File: src/rtl/rr_grant_sched8_pkg.sv
// Shared constants and types for the rr_grant_sched8 round-robin scheduler.
//   N_REQ  : number of requesters (8)
//   IDX_W  : width of the owner select index (3)
//   HOLD_W : width of the optional watchdog hold counter
//   state_e: scheduler state (IDLE / BUSY)
package rr_grant_sched8_pkg;

  localparam int N_REQ  = 8;
  localparam int IDX_W  = 3;
  localparam int HOLD_W = 8;

  typedef enum logic {
    IDLE = 1'b0,
    BUSY = 1'b1
  } state_e;

endpackage

File: src/rtl/grant_dec3to8.sv
// One-hot decoder with enable: turns the registered owner index and grant
// valid into the 8-bit one-hot grant vector. Purely combinational.
//   idx   in  [IDX_W-1:0] owner index
//   en    in  grant valid
//   grant out [N_REQ-1:0] one-hot grant, all zero when en=0
module grant_dec3to8
  import rr_grant_sched8_pkg::*;
(
  input  logic [IDX_W-1:0] idx,
  input  logic             en,
  output logic [N_REQ-1:0] grant
);

  for (genvar i = 0; i < N_REQ; i++) begin : g_lane
    assign grant[i] = en && (idx == IDX_W'(i));
  end

endmodule

File: src/rtl/rr_grant_sched8.sv
// Round-robin scheduler sharing one 8-way one-hot-selected resource.
// Picks a winner from req starting at a rotating pointer, holds the grant
// until the owner releases it or drops its request, and always inserts one
// idle cycle between consecutive grants.
//   clk        in  clock, rising edge
//   rst_n      in  synchronous active-low reset
//   req        in  [7:0] level request per requester
//   release_in in  [7:0] release pulse per requester (only owner's bit used);
//                  named release_in because "release" is a reserved word
//   sel_idx    out [2:0] current owner index (holds value while idle)
//   sel_en     out grant valid
//   grant      out [7:0] one-hot grant decoded from sel_idx/sel_en
//   timeout    out watchdog revoke pulse (constant 0 without the watchdog)
// Optional feature: define RR_GRANT_SCHED8_WDOG_EN to build in the hold
// watchdog, which revokes a grant held for MAX_HOLD cycles.
module rr_grant_sched8
  import rr_grant_sched8_pkg::*;
#(
  parameter int MAX_HOLD = 16
) (
  input  logic             clk,
  input  logic             rst_n,
  input  logic [N_REQ-1:0] req,
  input  logic [N_REQ-1:0] release_in,
  output logic [IDX_W-1:0] sel_idx,
  output logic             sel_en,
  output logic [N_REQ-1:0] grant,
  output logic             timeout
);

  if (MAX_HOLD < 2 || MAX_HOLD > 255) begin : g_bad_max_hold
    $error("rr_grant_sched8: MAX_HOLD must be in 2..255");
  end

  state_e           state_q, state_d;
  logic [IDX_W-1:0] ptr_q, ptr_d;
  logic [IDX_W-1:0] sel_idx_q, sel_idx_d;

  // Priority search: first asserted req at ptr, ptr+1, ... wrapping mod 8.
  logic             win_vld;
  logic [IDX_W-1:0] win_idx;

  always_comb begin
    win_vld = 1'b0;
    win_idx = '0;
    for (int i = 0; i < N_REQ; i++) begin
      if (!win_vld && req[ptr_q + IDX_W'(i)]) begin
        win_vld = 1'b1;
        win_idx = ptr_q + IDX_W'(i);
      end
    end
  end

  logic owner_done;
  assign owner_done = release_in[sel_idx_q] || !req[sel_idx_q];

`ifdef RR_GRANT_SCHED8_WDOG_EN
  logic [HOLD_W-1:0] hold_cnt_q, hold_cnt_d;
  logic              timeout_q, timeout_d;
`endif

  always_comb begin
    state_d   = state_q;
    ptr_d     = ptr_q;
    sel_idx_d = sel_idx_q;
`ifdef RR_GRANT_SCHED8_WDOG_EN
    hold_cnt_d = hold_cnt_q;
    timeout_d  = 1'b0;
`endif
    unique case (state_q)
      IDLE: begin
        if (win_vld) begin
          state_d   = BUSY;
          sel_idx_d = win_idx;
          ptr_d     = win_idx + IDX_W'(1);
`ifdef RR_GRANT_SCHED8_WDOG_EN
          hold_cnt_d = '0;
`endif
        end
      end
      BUSY: begin
        // A normal release wins over a coincident expiry (no timeout pulse).
        if (owner_done) begin
          state_d = IDLE;
`ifdef RR_GRANT_SCHED8_WDOG_EN
        end else if (hold_cnt_q == HOLD_W'(MAX_HOLD - 1)) begin
          state_d   = IDLE;
          timeout_d = 1'b1;
        end else begin
          hold_cnt_d = hold_cnt_q + HOLD_W'(1);
`endif
        end
      end
      default: state_d = IDLE;
    endcase
  end

  always_ff @(posedge clk) begin
    if (!rst_n) begin
      state_q   <= IDLE;
      ptr_q     <= '0;
      sel_idx_q <= '0;
`ifdef RR_GRANT_SCHED8_WDOG_EN
      hold_cnt_q <= '0;
      timeout_q  <= 1'b0;
`endif
    end else begin
      state_q   <= state_d;
      ptr_q     <= ptr_d;
      sel_idx_q <= sel_idx_d;
`ifdef RR_GRANT_SCHED8_WDOG_EN
      hold_cnt_q <= hold_cnt_d;
      timeout_q  <= timeout_d;
`endif
    end
  end

  assign sel_idx = sel_idx_q;
  assign sel_en  = (state_q == BUSY);

`ifdef RR_GRANT_SCHED8_WDOG_EN
  assign timeout = timeout_q;
`else
  assign timeout = 1'b0;
`endif

  grant_dec3to8 u_dec (
    .idx   (sel_idx_q),
    .en    (sel_en),
    .grant (grant)
  );

endmodule

File: config.mk
export PLATFORM = ihp-sg13g2
export DESIGN_NAME = rr_grant_sched8
export DESIGN_NICKNAME = d
export VERILOG_FILES = /design/src/rtl/rr_grant_sched8_pkg.sv /design/src/rtl/grant_dec3to8.sv /design/src/rtl/rr_grant_sched8.sv
export SDC_FILE = /design/constraint.sdc
export NUM_CORES = 1
export LEC_CHECK = 0
export ABC_AREA = 1
export BUFFER_PORTS_ARGS = -buffer_cell sg13g2_buf_2
export CAP_MARGIN = 20
export CORE_MARGIN = 20
export CORE_UTILIZATION = 51
export DETAILED_ROUTE_END_ITERATION = 12
export GPL_TIMING_DRIVEN = 0
export PLACE_DENSITY_LB_ADDON = 0.05
export SETUP_SLACK_MARGIN = 0.02
export SLEW_MARGIN = 20
export SYNTH_ARGS = -nofsm -noshare
export SYNTH_HDL_FRONTEND = slang
export SYNTH_SLANG_ARGS = --single-unit
export TNS_END_PERCENT = 1
File: constraint.sdc
create_clock -name clk -period 1.6 [get_ports clk]
set_input_delay 0.08 -clock clk [delete_from_list [all_inputs] [get_ports clk]]
set_output_delay 0.08 -clock clk [all_outputs]
set_load 0.05 [all_outputs]
==> results of run 1 <==
## metrics by stage
step / utilization / total power (µW)
2_1_floorplan: - / 1562
3_3_place_gp: 0.6231 / 1826
3_5_place_dp: 0.6269 / 1890
4_1_cts: 0.7162 / 2277
5_1_grt: 0.7190 / 2572
6_report: 0.7190 / 2365
## report_power, final
| part | total, µW | switching [µW] | internal (µW) |
|---|---|---|---|
| logic | 1920 | 1140 | 785 |
| clock network | 77.8 | 39.0 | 38.8 |
| registers | 367 | 36.6 | 330 |
| total | 2370 | 1210 | 1150 |
## flip-flops by register name, indices dropped and copies added, names as in the netlist
name	count
ptr_q	3
sel_en	1
sel_idx	3
## cell families after synthesis
group | synth area share
AOI/OAI and AO/OA | 0.1382
and+or+nand+nor | 0.5135
buffers and inverters | 0.1435
DFF | 0.1634
xor gates and xnor gates | 0.03458
other | 0.006915
## worst min path at each step
stage	slack (ps)	endpoint	start	depth (start not counted)
5_1_grt	100	sel_idx[1]	rst_n	3
6_report	110	sel_idx[1]	rst_n	3
3_3_place_gp	270	ptr_q[2]	rst_n	3
4_1_cts	110	sel_idx[0]	rst_n	3
3_5_place_dp	270	ptr_q[2]	rst_n	3
2_1_floorplan	170	sel_idx[0]	rst_n	2
## what timing repair did
| action | 4_1_cts | 5_1_grt |
|---|---|---|
| setup endpoints to repair | 7 | 7 |
| pin swaps | 11 | 10 |
| setup buffers | 32 | 3 |
| gates resized for setup | 17 | 1 |
## worst reg2reg max path, stage delays in order, from the launching register on
cell and delay, ps:
dfrbpq_2 210, buf_16 80, buf_16 60, xnor2_1 80, buf_2 120, buf_1 90
o21ai_1 90, buf_1 90, buf_1 60, buf_1 60, buf_1 60, o21ai_1 130
nand3_1 180, nand2_2 80, nor2b_2 40, nor2b_2 60, nand3_1 100, a21oi_1 80
## final cells by class
class	count	area (µm²)
Inverter	30	170.6
Timing Repair Buffer	63	567.9
Multi-Input combinational cell	165	1470
Buffer	5	130.6
Sequential cell	7	346.6
Clock buffer	3	27.22
Clock inverter	1	5.443
Tie cell	8	58.06
Fill cell	218	1085
## synthesized netlist by cell type
| cell | count | area, µm² |
|---|---|---|
| nor3_1 | 1 | 9.072 |
| inv_2 | 1 | 7.258 |
| and3_1 | 3 | 38.10 |
| buf_2 | 1 | 9.072 |
| xor2_1 | 1 | 14.52 |
| nand2_2 | 4 | 43.55 |
| xnor2_1 | 4 | 58.06 |
| tielo | 1 | 7.258 |
| a22oi_1 | 6 | 65.09 |
| nand2b_1 | 6 | 54.43 |
| nand2_1 | 57 | 413.7 |
| nand3b_1 | 1 | 12.70 |
| o21ai_1 | 7 | 63.50 |
| nor2b_1 | 1 | 9.072 |
| a221oi_1 | 2 | 29.03 |
| nor3_2 | 1 | 16.33 |
| a21oi_2 | 1 | 14.52 |
| inv_4 | 1 | 10.89 |
| tiehi | 1 | 7.258 |
| nand3_1 | 25 | 226.8 |
| a21oi_1 | 13 | 117.9 |
| dfrbpq_1 | 7 | 342.9 |
| nand4_1 | 1 | 10.89 |
| buf_16 | 2 | 90.72 |
| buf_8 | 1 | 23.59 |
| buf_1 | 1 | 7.258 |
| nor2_2 | 3 | 32.66 |
| and2_1 | 1 | 9.072 |
| nor2_1 | 26 | 188.7 |
| inv_1 | 28 | 152.4 |
| nor2b_2 | 1 | 12.70 |
## routing by layer
layer | GRT usage | vias to the layer above | routed length [µm]
Metal1 | - | 811 | -
Metal2 | 0.2017 | 722 | 2806
Metal3 | 0.1076 | 72 | 2252
Metal4 | 0.001821 | 0 | 438
Metal5 | 0 | - | 0
==> reports/qor.csv, run 1 <==
stage,metric,value,unit
critical_path,WP data arrival,1830,ps
outcome,failing checks,negative setup slack,
timing,final slew viol count,0,
critical_path,critical path's most frequent cell,buf_1,
clock_tree,"Clk Latency, worst-skew pair",150,ps
critical_path,WS Path Type,flip-flop to flip-flop,
critical_path,Critical Path RT,1630,ps
timing,final worst slack,-198.3,ps
critical_path,critical path cell sequence,buf_16 > buf_16 > xnor2_1 > buf_2 > buf_1 > o21ai_1 > buf_1 > buf_1 > buf_1 > buf_1 > o21ai_1 > nand3_1 > nand2_2 > nor2b_2 > nor2b_2 > nand3_1 > a21oi_1,
timing,number of setup violations in the final report,7,
timing,pins over their fanout limit,0,
pwr,P_leak,0.08339,µW
yosys,register area share after synthesis,0.1634,
timing,post-layout min period,1798,ps
yosys,synthesized cell area,2099,µm²
clock_tree,Root Driver,buf_2,
clock_tree,CTS Buffer Depth,2,
yosys,Syn Inst Count,209,
place,Placed Instance Area,2420,µm²
critical_path,crit-path max cell delay,210,ps
yosys,Avg Inst Size Synth,10.04,µm²
clock_tree,"Reg clk slew, reported paths",40,ps
drt,DRC violations left,0,
min_path,Worst Hold Class,input pin to flip-flop,
clock_tree,htree depth,1,
final_layout,Nets,301,
floorplan,core area,3861,µm²
clock_tree,Post-CTS Hold Fix Bufs,0,
clock_tree,clock sink total,7,
floorplan,Initial Util,0.5437,
grt,GRT Overall Usage,0.07452,
drt,DR pass1 iterations,4,
job,max-cap viol count,0,
timing,relative slew slack,0.9087,
final_layout,Syn-to-layout area delta,32.24,%
timing,RSZ-0062 raised after global routing,yes,
timing,worst-margin pin slew,229.0,ps
critical_path,"Slowest-stage cell, CP",dfrbpq_2,
clock_tree,clock buffer count from CTS,3,
place,IO Port Bufs,29,
place,Place WS,-498.7,ps
place,dpl cells,246,
drt,DRT iter0 DRCs,110,
drt,via count,1605,
floorplan,Die W,104.2,µm
grt,largest net degree at the start of global routing,9,
timing,FMAX,556.1,MHz
grt,GRT overflow,0,
yosys,YS warnings,1,
timing,clock skew,0.2220,ps
critical_path,critical-path maximum fanout,6,
drt,Via-to-Cell Ratio,5.691,
critical_path,r2r startpoint,ptr_q[1],
final_layout,share of cells above drive strength 1,0.2199,
final_layout,"most common cell after layout, fill and taps aside",nand2_1,
final_layout,"Design Area, Final",2776,µm²
place,HPWL Detailed,4101,µm
final_layout,"commonest cells after routing, fill and taps aside","53 x nand2_1, 35 x buf_2, 31 x buf_1",
critical_path,crit path buf inv count,8,
final_layout,n_diodes,0,
floorplan,number of cell rows,16,
floorplan,die area,10850,µm²
critical_path,CP top delay family,buffers and inverters,
clock_tree,CTS tree,built,
place,global placer's final weighted congestion,0.5502,
grt,initial antenna violation count,0,
floorplan,I/O pins,31,
pwr,Power Density,852.0,nW/µm²
timing,Setup TNS,-925.9,ps
yosys,Yosys cell types,31,
floorplan,Tapcells,0,
critical_path,CP Depth,17,
yosys,Synth Register Bits,7,
critical_path,R2R depth,17,
critical_path,FF-to-FF End,ptr_q[2],
drt,Routed WL per cell,19.49,µm
critical_path,r2r setup slk,-200,ps
critical_path,Worst Setup SP,ptr_q[1],
outcome,status,finished with violations,
drt,Post-Route WL,5497,µm
pwr,Worst VDD drop,11.17,mV
timing,worst hold margin,113.4,ps
critical_path,last element of the critical path,ptr_q[2],
drt,Post-DRT Antenna Nets,0,
timing,Final period util,1.124,
grt,vias in the first global route,1552,
final_layout,post-route insts no fill,282,
floorplan,die span in y,104.2,µm
critical_path,startpoint types,flip-flop,
critical_path,nature of the critical path endpoint,flip-flop,
timing,final hold viol count,0,
grt,first-pass GRT wire length,8971,µm
(Power assumes the default switching activity.)
==> run 2: changes to the inputs <==
- ABC_AREA: 1 -> 0
- CORE_UTILIZATION: 51 -> 53
- MAX_ROUTING_LAYER: default -> Metal4
==> run 2 against run 1 <==
  * The flow still finishes with violations (negative setup slack)
  * Register-to-register slack lost 50 ps
  * Routed wire length grew 20%
  * Utilization grew 2.9 points
  * Critical path depth shrank 7
  * Non-clock buffer count shrank 3
  * Clock skew grew 0.94 ps
==> reports/qor.csv, run 2 <==
stage,metric,value,unit,change
clock_tree,CTS tree,built,,
critical_path,CP top delay family,multiplexers,,
grt,largest net degree at the start of global routing,9,,unchanged
yosys,YS warnings,1,,unchanged
timing,FMAX,542.2,MHz,-2.5%
yosys,Avg Inst Size Synth,13.83,µm²,+38%
yosys,post-synthesis xor/xnor area fraction,0.01666,,-0.01792
floorplan,Die W,110.2,µm,+5.8%
drt,via count,1651,,+2.9%
grt,vias in the first global route,1704,,+9.8%
yosys,Compound-Gate Fraction of Synth Area,0.1263,,-0.01193
outcome,status,finished with violations,,
clock_tree,clock sink total,7,,unchanged
final_layout,"commonest cells after routing, fill and taps aside","35 x buf_2, 17 x mux2_1, 14 x nand2b_1, 14 x nor2_1, 13 x o21ai_1",,
min_path,hold-critical path depth,2,,-1
place,HPWL Detailed,5001,µm,+22%
place,global placer's final weighted congestion,0.7051,,+28%
timing,relative slew slack,0.8856,,-0.02302
floorplan,Tapcells,0,,unchanged
clock_tree,Post-CTS Hold Fix Bufs,0,,unchanged
critical_path,Critical Path RT,1630,ps,about the same
grt,first-pass GRT wire length,10860,µm,+21%
final_layout,Syn-to-layout area delta,27.90,%,
job,max-cap viol count,0,,unchanged
critical_path,R2R depth,10,,-7
timing,Final period util,1.153,,+0.02873
yosys,Area contributors post-synth,"dfrbpq_1 13%, mux2_1 12%, mux2_2 7.6%",,
min_path,Worst Hold Class,input pin to flip-flop,,
clock_tree,"Reg clk slew, reported paths",30,ps,about the same
timing,worst hold margin,125.5,ps,+12.05 ps
drt,DR pass1 iterations,4,,unchanged
final_layout,"most common cell after layout, fill and taps aside",buf_2,,
yosys,Simple-Gate Fraction of Synth Area,0.3477,,-0.1658
timing,worst-margin pin slew,286.8,ps,+57.72 ps
final_layout,post-route core utilization,0.7477,,+0.02868
critical_path,critical path's most frequent cell,mux2_1,,
pwr,Power Density,771.1,nW/µm²,-9.5%
critical_path,critical path cell sequence,buf_16 > mux4_1 > mux2_1 > nor4_2 > a21oi_2 > nor3_2 > nand3_1 > a221oi_1 > mux2_1 > o21ai_1,,
yosys,most used flip-flop cell after synthesis,dfrbpq_1,,
critical_path,crit path buf inv count,1,,-7
floorplan,die area,12150,µm²,+12%
clock_tree,"Clk Latency, worst-skew pair",160,ps,about the same
critical_path,CP Depth,10,,-7
drt,Post-DRT Antenna Nets,0,,unchanged
yosys,Yosys cell types,35,,+13%
yosys,synthesized cell area,2615,µm²,+25%
critical_path,"Slowest-stage cell, CP",mux4_1,,
timing,final worst slack,-244.2,ps,-45.97 ps
yosys,largest family of logic cells by synthesized area,simple AND/OR/NAND/NOR gates,,
yosys,post-synth top area cell,dfrbpq_1,,
grt,initial antenna violation count,0,,unchanged
critical_path,nature of the critical path endpoint,flip-flop,,
final_layout,"Design Area, Final",3344,µm²,+20%
clock_tree,clock buffer count from CTS,3,,unchanged
pwr,Worst VDD drop,6.074,mV,-46%
outcome,failing checks,negative setup slack,,
place,IO Port Bufs,29,,unchanged
floorplan,core area,4473,µm²,+16%
yosys,share of the synthesized area in the top cell type,0.1312,,-0.06592
critical_path,startpoint types,flip-flop,,
drt,Post-Route WL,6585,µm,+20%
floorplan,I/O pins,31,,unchanged
pwr,P_leak,0.1001,µW,+20%
grt,GRT Overall Usage,0.1074,,+0.03289
drt,DRC violations left,0,,unchanged
critical_path,crit-path max cell delay,250,ps,+40 ps
timing,RSZ-0062 raised after global routing,yes,,
critical_path,WP data arrival,1880,ps,+50 ps
timing,pins over their fanout limit,0,,unchanged
final_layout,n_diodes,0,,unchanged
grt,GRT overflow,0,,unchanged
critical_path,WS Path Type,flip-flop to flip-flop,,
place,Placed Instance Area,3006,µm²,+24%
clock_tree,Root Driver,buf_4,,
yosys,mux cell area share after synthesis,0.2672,,+0.2672
yosys,Synth Register Bits,7,,unchanged
timing,clock skew,1.165,ps,+0.9429 ps
drt,Via-to-Cell Ratio,6.578,,+16%
timing,number of setup violations in the final report,6,,-1
floorplan,number of cell rows,17,,+1
place,Place WS,-561.2,ps,-62.46 ps
clock_tree,htree depth,1,,unchanged
floorplan,die span in y,110.2,µm,+5.8%
timing,Setup TNS,-850.1,ps,+75.71 ps
drt,DRT iter0 DRCs,107,,-2.7%
yosys,top-count cell post-synth,mux2_1,,
final_layout,Nets,270,,-10%
timing,post-layout min period,1844,ps,+45.97 ps
clock_tree,CTS Buffer Depth,2,,unchanged
floorplan,Initial Util,0.5846,,+0.04088
yosys,register area share after synthesis,0.1312,,-0.03221
drt,Routed WL per cell,26.24,µm,+35%
yosys,synth cell count leaders,"17 x mux2_1, 16 x nor2_1, 14 x nand2b_1",,
final_layout,share of cells above drive strength 1,0.3386,,+0.1188
timing,final hold viol count,0,,unchanged
critical_path,critical-path maximum fanout,7,,+1
yosys,Syn Inst Count,189,,-9.6%
timing,final slew viol count,0,,unchanged
==> run 2: cell count changes after synthesis, sizes merged, moves of 7 or more <==
| cell | delta |
|---|---|
| mux2 | +27 |
| nor4 | +7 |
| nand2 | -52 |
| nand3 | -19 |
| nand3b | +9 |
| nand2b | +8 |
| buf | +8 |
| inv | -27 |
| and2 | +9 |
| nor2 | -13 |
==> run 2: worst paths after layout <==
check | from | to | slack (ps)
worst max register to register | ptr_q[1] | ptr_q[2] | -240
worst min register to register | sel_en | sel_en | 360
worst max-delay path | ptr_q[1] | ptr_q[2] | -240
worst min-delay path | rst_n | sel_idx[2] | 130
==> run 2: metrics by stage <==
stage	total power [µW]	instances
4_1_cts	2520	251
3_3_place_gp	2089	224
2_1_floorplan	1822	195
5_1_grt	2751	251
3_5_place_dp	2169	234
6_report	2578	251
==> run 2: where the power goes <==
| part | internal [µW] | switching (µW) | total, µW |
|---|---|---|---|
| sequential | 332 | 52.8 | 385 |
| combinational | 1100 | 980 | 2090 |
| clock | 70.2 | 37.8 | 108 |
==> run 2: cell families (layout without fill, tap and decap cells) <==
family                 count (synthesis)  in the layout
AND/OR/NAND/NOR                       96             96
AO/OA/AOI/OAI                         33             33
multiplexers                          32             32
buffers and inverters                 16             72
flip-flops                             7              7
XOR/XNOR                               3              3
other                                  2              8
==> run 2: metal layers <==
| layer | track usage | wire, µm |
|---|---|---|
| Metal3 | 0.1144 | 2812 |
| Metal5 | - | 0 |
| Metal4 | 0 | 280 |
| Metal2 | 0.2054 | 3492 |
==> run 2: worst reg2reg max path: cells and delay by family, from the launching register on <==
| family | cells | stage delay, ps |
|---|---|---|
| mux | 3 | 630 |
| buf+inv | 1 | 80 |
| simple gates | 3 | 460 |
| flops | 1 | 200 |
| compound gates | 3 | 350 |
==> run 2: layout make-up <==
type,instances,area [µm²]
Buffer,13,281.2
Sequential cell,7,348.4
Clock inverter,1,5.443
Inverter,3,16.33
Fill cell,196,1129
Multi-Input combinational cell,164,2050
Timing Repair Buffer,52,540.7
Tie cell,8,58.06
Clock buffer,3,43.55
==> run 2: what timing repair did <==
item                       in CTS  in global routing
hold endpoints to repair        0                  0
setup endpoints to repair       7                  7
setup buffers                  13                  0
gates resized for setup        32                  4
pin swaps                      14                  4
==> run 3: changes to the inputs <==
- RECOVER_POWER: default -> 50
==> run 3 against run 2 <==
  * The flow still finishes with violations (negative setup slack)
  * Sequential cell count did not move
  * Sequential share of layout area is essentially flat
  * Maximum frequency is 0.54% lower
  * Critical path type unchanged
  * Highest routed layer unchanged
==> reports/qor.csv, run 3 (synthesis results as in run 2) <==
stage,metric,value,unit,change
critical_path,FF-to-FF End,ptr_q[2],,
critical_path,nature of the critical path endpoint,flip-flop,,
clock_tree,clock buffer count from CTS,3,,unchanged
timing,final worst slack,-254.3,ps,-10.09 ps
outcome,status,finished with violations,,
timing,number of setup violations in the final report,6,,unchanged
pwr,clock network fraction of total power,0.042,,about the same
final_layout,Syn-to-layout area delta,27.48,%,
critical_path,Critical Path RT,1630,ps,about the same
drt,Post-Route WL,6596,µm,+0.17%
timing,final slew viol count,0,,unchanged
critical_path,startpoint types,flip-flop,,
timing,clock skew,1.026,ps,-0.1391 ps
critical_path,r2r startpoint,ptr_q[1],,
pwr,Seq pwr share,0.149,,about the same
pwr,power consumption,2573,µW,-0.22%
critical_path,WS Path Type,flip-flop to flip-flop,,
timing,worst hold margin,122.2,ps,-3.238 ps
pwr,Worst VDD drop,6.096,mV,+0.36%
clock_tree,htree depth,1,,unchanged
drt,DRC violations left,0,,unchanged
min_path,Worst Hold Class,input pin to flip-flop,,
final_layout,Sequential Area,348.4,µm²,unchanged
critical_path,crit-path max cell delay,220,ps,-30 ps
pwr,Sw Share,0.4171,,+0.001793
timing,FMAX,539.3,MHz,-0.54%
place,Placed Instance Area,3006,µm²,unchanged
final_layout,"most common cell after layout, fill and taps aside",buf_2,,
clock_tree,"Clk Latency, worst-skew pair",160,ps,about the same
timing,Final period util,1.159,,+0.006306
pwr,logic gate share of total power,0.808,,about the same
final_layout,post-route core utilization,0.7452,,-0.002434
clock_tree,CTS tree,built,,
floorplan,core area,4473,µm²,unchanged
job,max-cap viol count,0,,unchanged
drt,Via-to-Cell Ratio,6.645,,+1.0%
pwr,Power Density,771.9,nW/µm²,+0.11%
critical_path,r2r setup slk,-250,ps,about the same
drt,Post-DRT Antenna Nets,0,,unchanged
floorplan,die span in y,110.2,µm,unchanged
grt,GRT overflow,0,,unchanged
critical_path,Worst Setup SP,ptr_q[1],,
critical_path,critical path cell sequence,buf_16 > buf_16 > buf_16 > mux2_1 > nand2b_1 > nand4_1 > nand3_1 > nor3_2 > nand3_1 > a221oi_1 > mux2_1 > o21ai_1,,
final_layout,FILL cells,202,,+3.1%
drt,DRT iter0 DRCs,97,,-9.3%
critical_path,critical-path maximum fanout,8,,+1
timing,relative slew slack,0.8857,,about the same
drt,via count,1668,,+1.0%
floorplan,die area,12150,µm²,unchanged
floorplan,Tapcells,0,,unchanged
grt,largest net degree at the start of global routing,9,,unchanged
pwr,P_sw,1073,µW,+0.21%
final_layout,area taken by multi-input logic gates,2050,µm²,unchanged
critical_path,"Slowest-stage cell, CP",mux2_1,,
clock_tree,clock sink total,7,,unchanged
final_layout,"commonest cells after routing, fill and taps aside","29 x buf_2, 18 x buf_1, 17 x mux2_1",,
final_layout,share of cells above drive strength 1,0.3147,,-0.02390
timing,pins over their fanout limit,0,,unchanged
grt,initial antenna violation count,0,,unchanged
floorplan,Initial Util,0.5846,,unchanged
outcome,failing checks,negative setup slack,,
clock_tree,Post-CTS Hold Fix Bufs,0,,unchanged
grt,GRT Overall Usage,0.1074,,unchanged
pwr,P_leak,0.09960,µW,-0.51%
place,IO Port Bufs,29,,unchanged
floorplan,number of cell rows,17,,unchanged
pwr,Pint,1500,µW,-0.52%
timing,RSZ-0062 raised after global routing,yes,,
drt,DR pass1 iterations,4,,unchanged
critical_path,R2R depth,12,,+2
grt,vias in the first global route,1704,,unchanged
final_layout,n_diodes,0,,unchanged
place,global placer's final weighted congestion,0.7051,,unchanged
timing,post-layout min period,1854,ps,+10.09 ps
clock_tree,"Reg clk slew, reported paths",30,ps,about the same
critical_path,WP data arrival,1890,ps,about the same
place,HPWL Detailed,5001,µm,unchanged
clock_tree,CTS Buffer Depth,2,,unchanged
timing,final hold viol count,0,,unchanged
final_layout,Nets,270,,unchanged
floorplan,I/O pins,31,,unchanged
timing,worst-margin pin slew,286.6,ps,-0.1478 ps
clock_tree,Root Driver,buf_4,,
final_layout,"Design Area, Final",3333,µm²,-0.33%
critical_path,critical path's most frequent cell,buf_16,,
floorplan,Die W,110.2,µm,unchanged
drt,Routed WL per cell,26.28,µm,+0.17%
critical_path,last element of the critical path,ptr_q[2],,
grt,first-pass GRT wire length,10860,µm,unchanged
## run 3: cell count changes in the layout (fill, tap and decap cells not counted)
cell   delta
buf_1     +6
buf_2     -6
## run 3: worst min-delay path by stage
stage	from	to	slack, ps	cells after the start
floorplan	rst_n	ptr_q[0]	170	1
global placement	rst_n	sel_idx[0]	290	2
detailed placement	rst_n	sel_idx[0]	290	2
CTS	rst_n	sel_idx[2]	120	2
global route	rst_n	sel_idx[2]	120	2
finish	rst_n	sel_idx[2]	120	2
## run 3: routing by layer
layer	wire, µm	track usage
Metal4	301	0
Metal2	3460	0.2054
Metal5	0	-
Metal3	2833	0.1144
## run 3: metrics by stage
stage	instances	TNS, ps	worst slack, ps
after floorplan	195	-90.29	-86.03
after global placement	224	-1131	-352.8
after detailed placement	234	-2394	-561.2
after CTS	251	-718.5	-216.5
after global routing	251	-1676	-426.0
final	251	-893.7	-254.3
## run 3: area by class of cell
cell class / instances / area share
Clock inverter: 1 / 0.001633
Buffer: 13 / 0.08438
Timing Repair Buffer: 52 / 0.1590
Multi-Input combinational cell: 164 / 0.6151
Clock buffer: 3 / 0.01306
Inverter: 3 / 0.004899
Sequential cell: 7 / 0.1045
Tie cell: 8 / 0.01742
## run 3: power by group through the flow
stage | registers [µW] | clock network [µW] | logic [µW]
after detailed placement | 386 | 0 | 1780
after global routing | 393 | 118 | 2230
after CTS | 386 | 112 | 2020
after global placement | 384 | 0 | 1710
after floorplan | 428 | 0 | 1390
final | 384 | 108 | 2080
## run 3: critical path, delay by kind of cell, from the launching register on
kind                   cells  cell delay (ps)
DFF                        1              200
muxes                      2              400
AOI/OAI and AO/OA          2              250
and+or+nand+nor            5              650
buffers and inverters      3              220
## run 3: timing repair
item                       4_1_cts  5_1_grt
resized for setup               32        4
pin swaps                       14        4
setup buffers                   13        0
setup endpoints to repair        7        7
cloned                           0        0
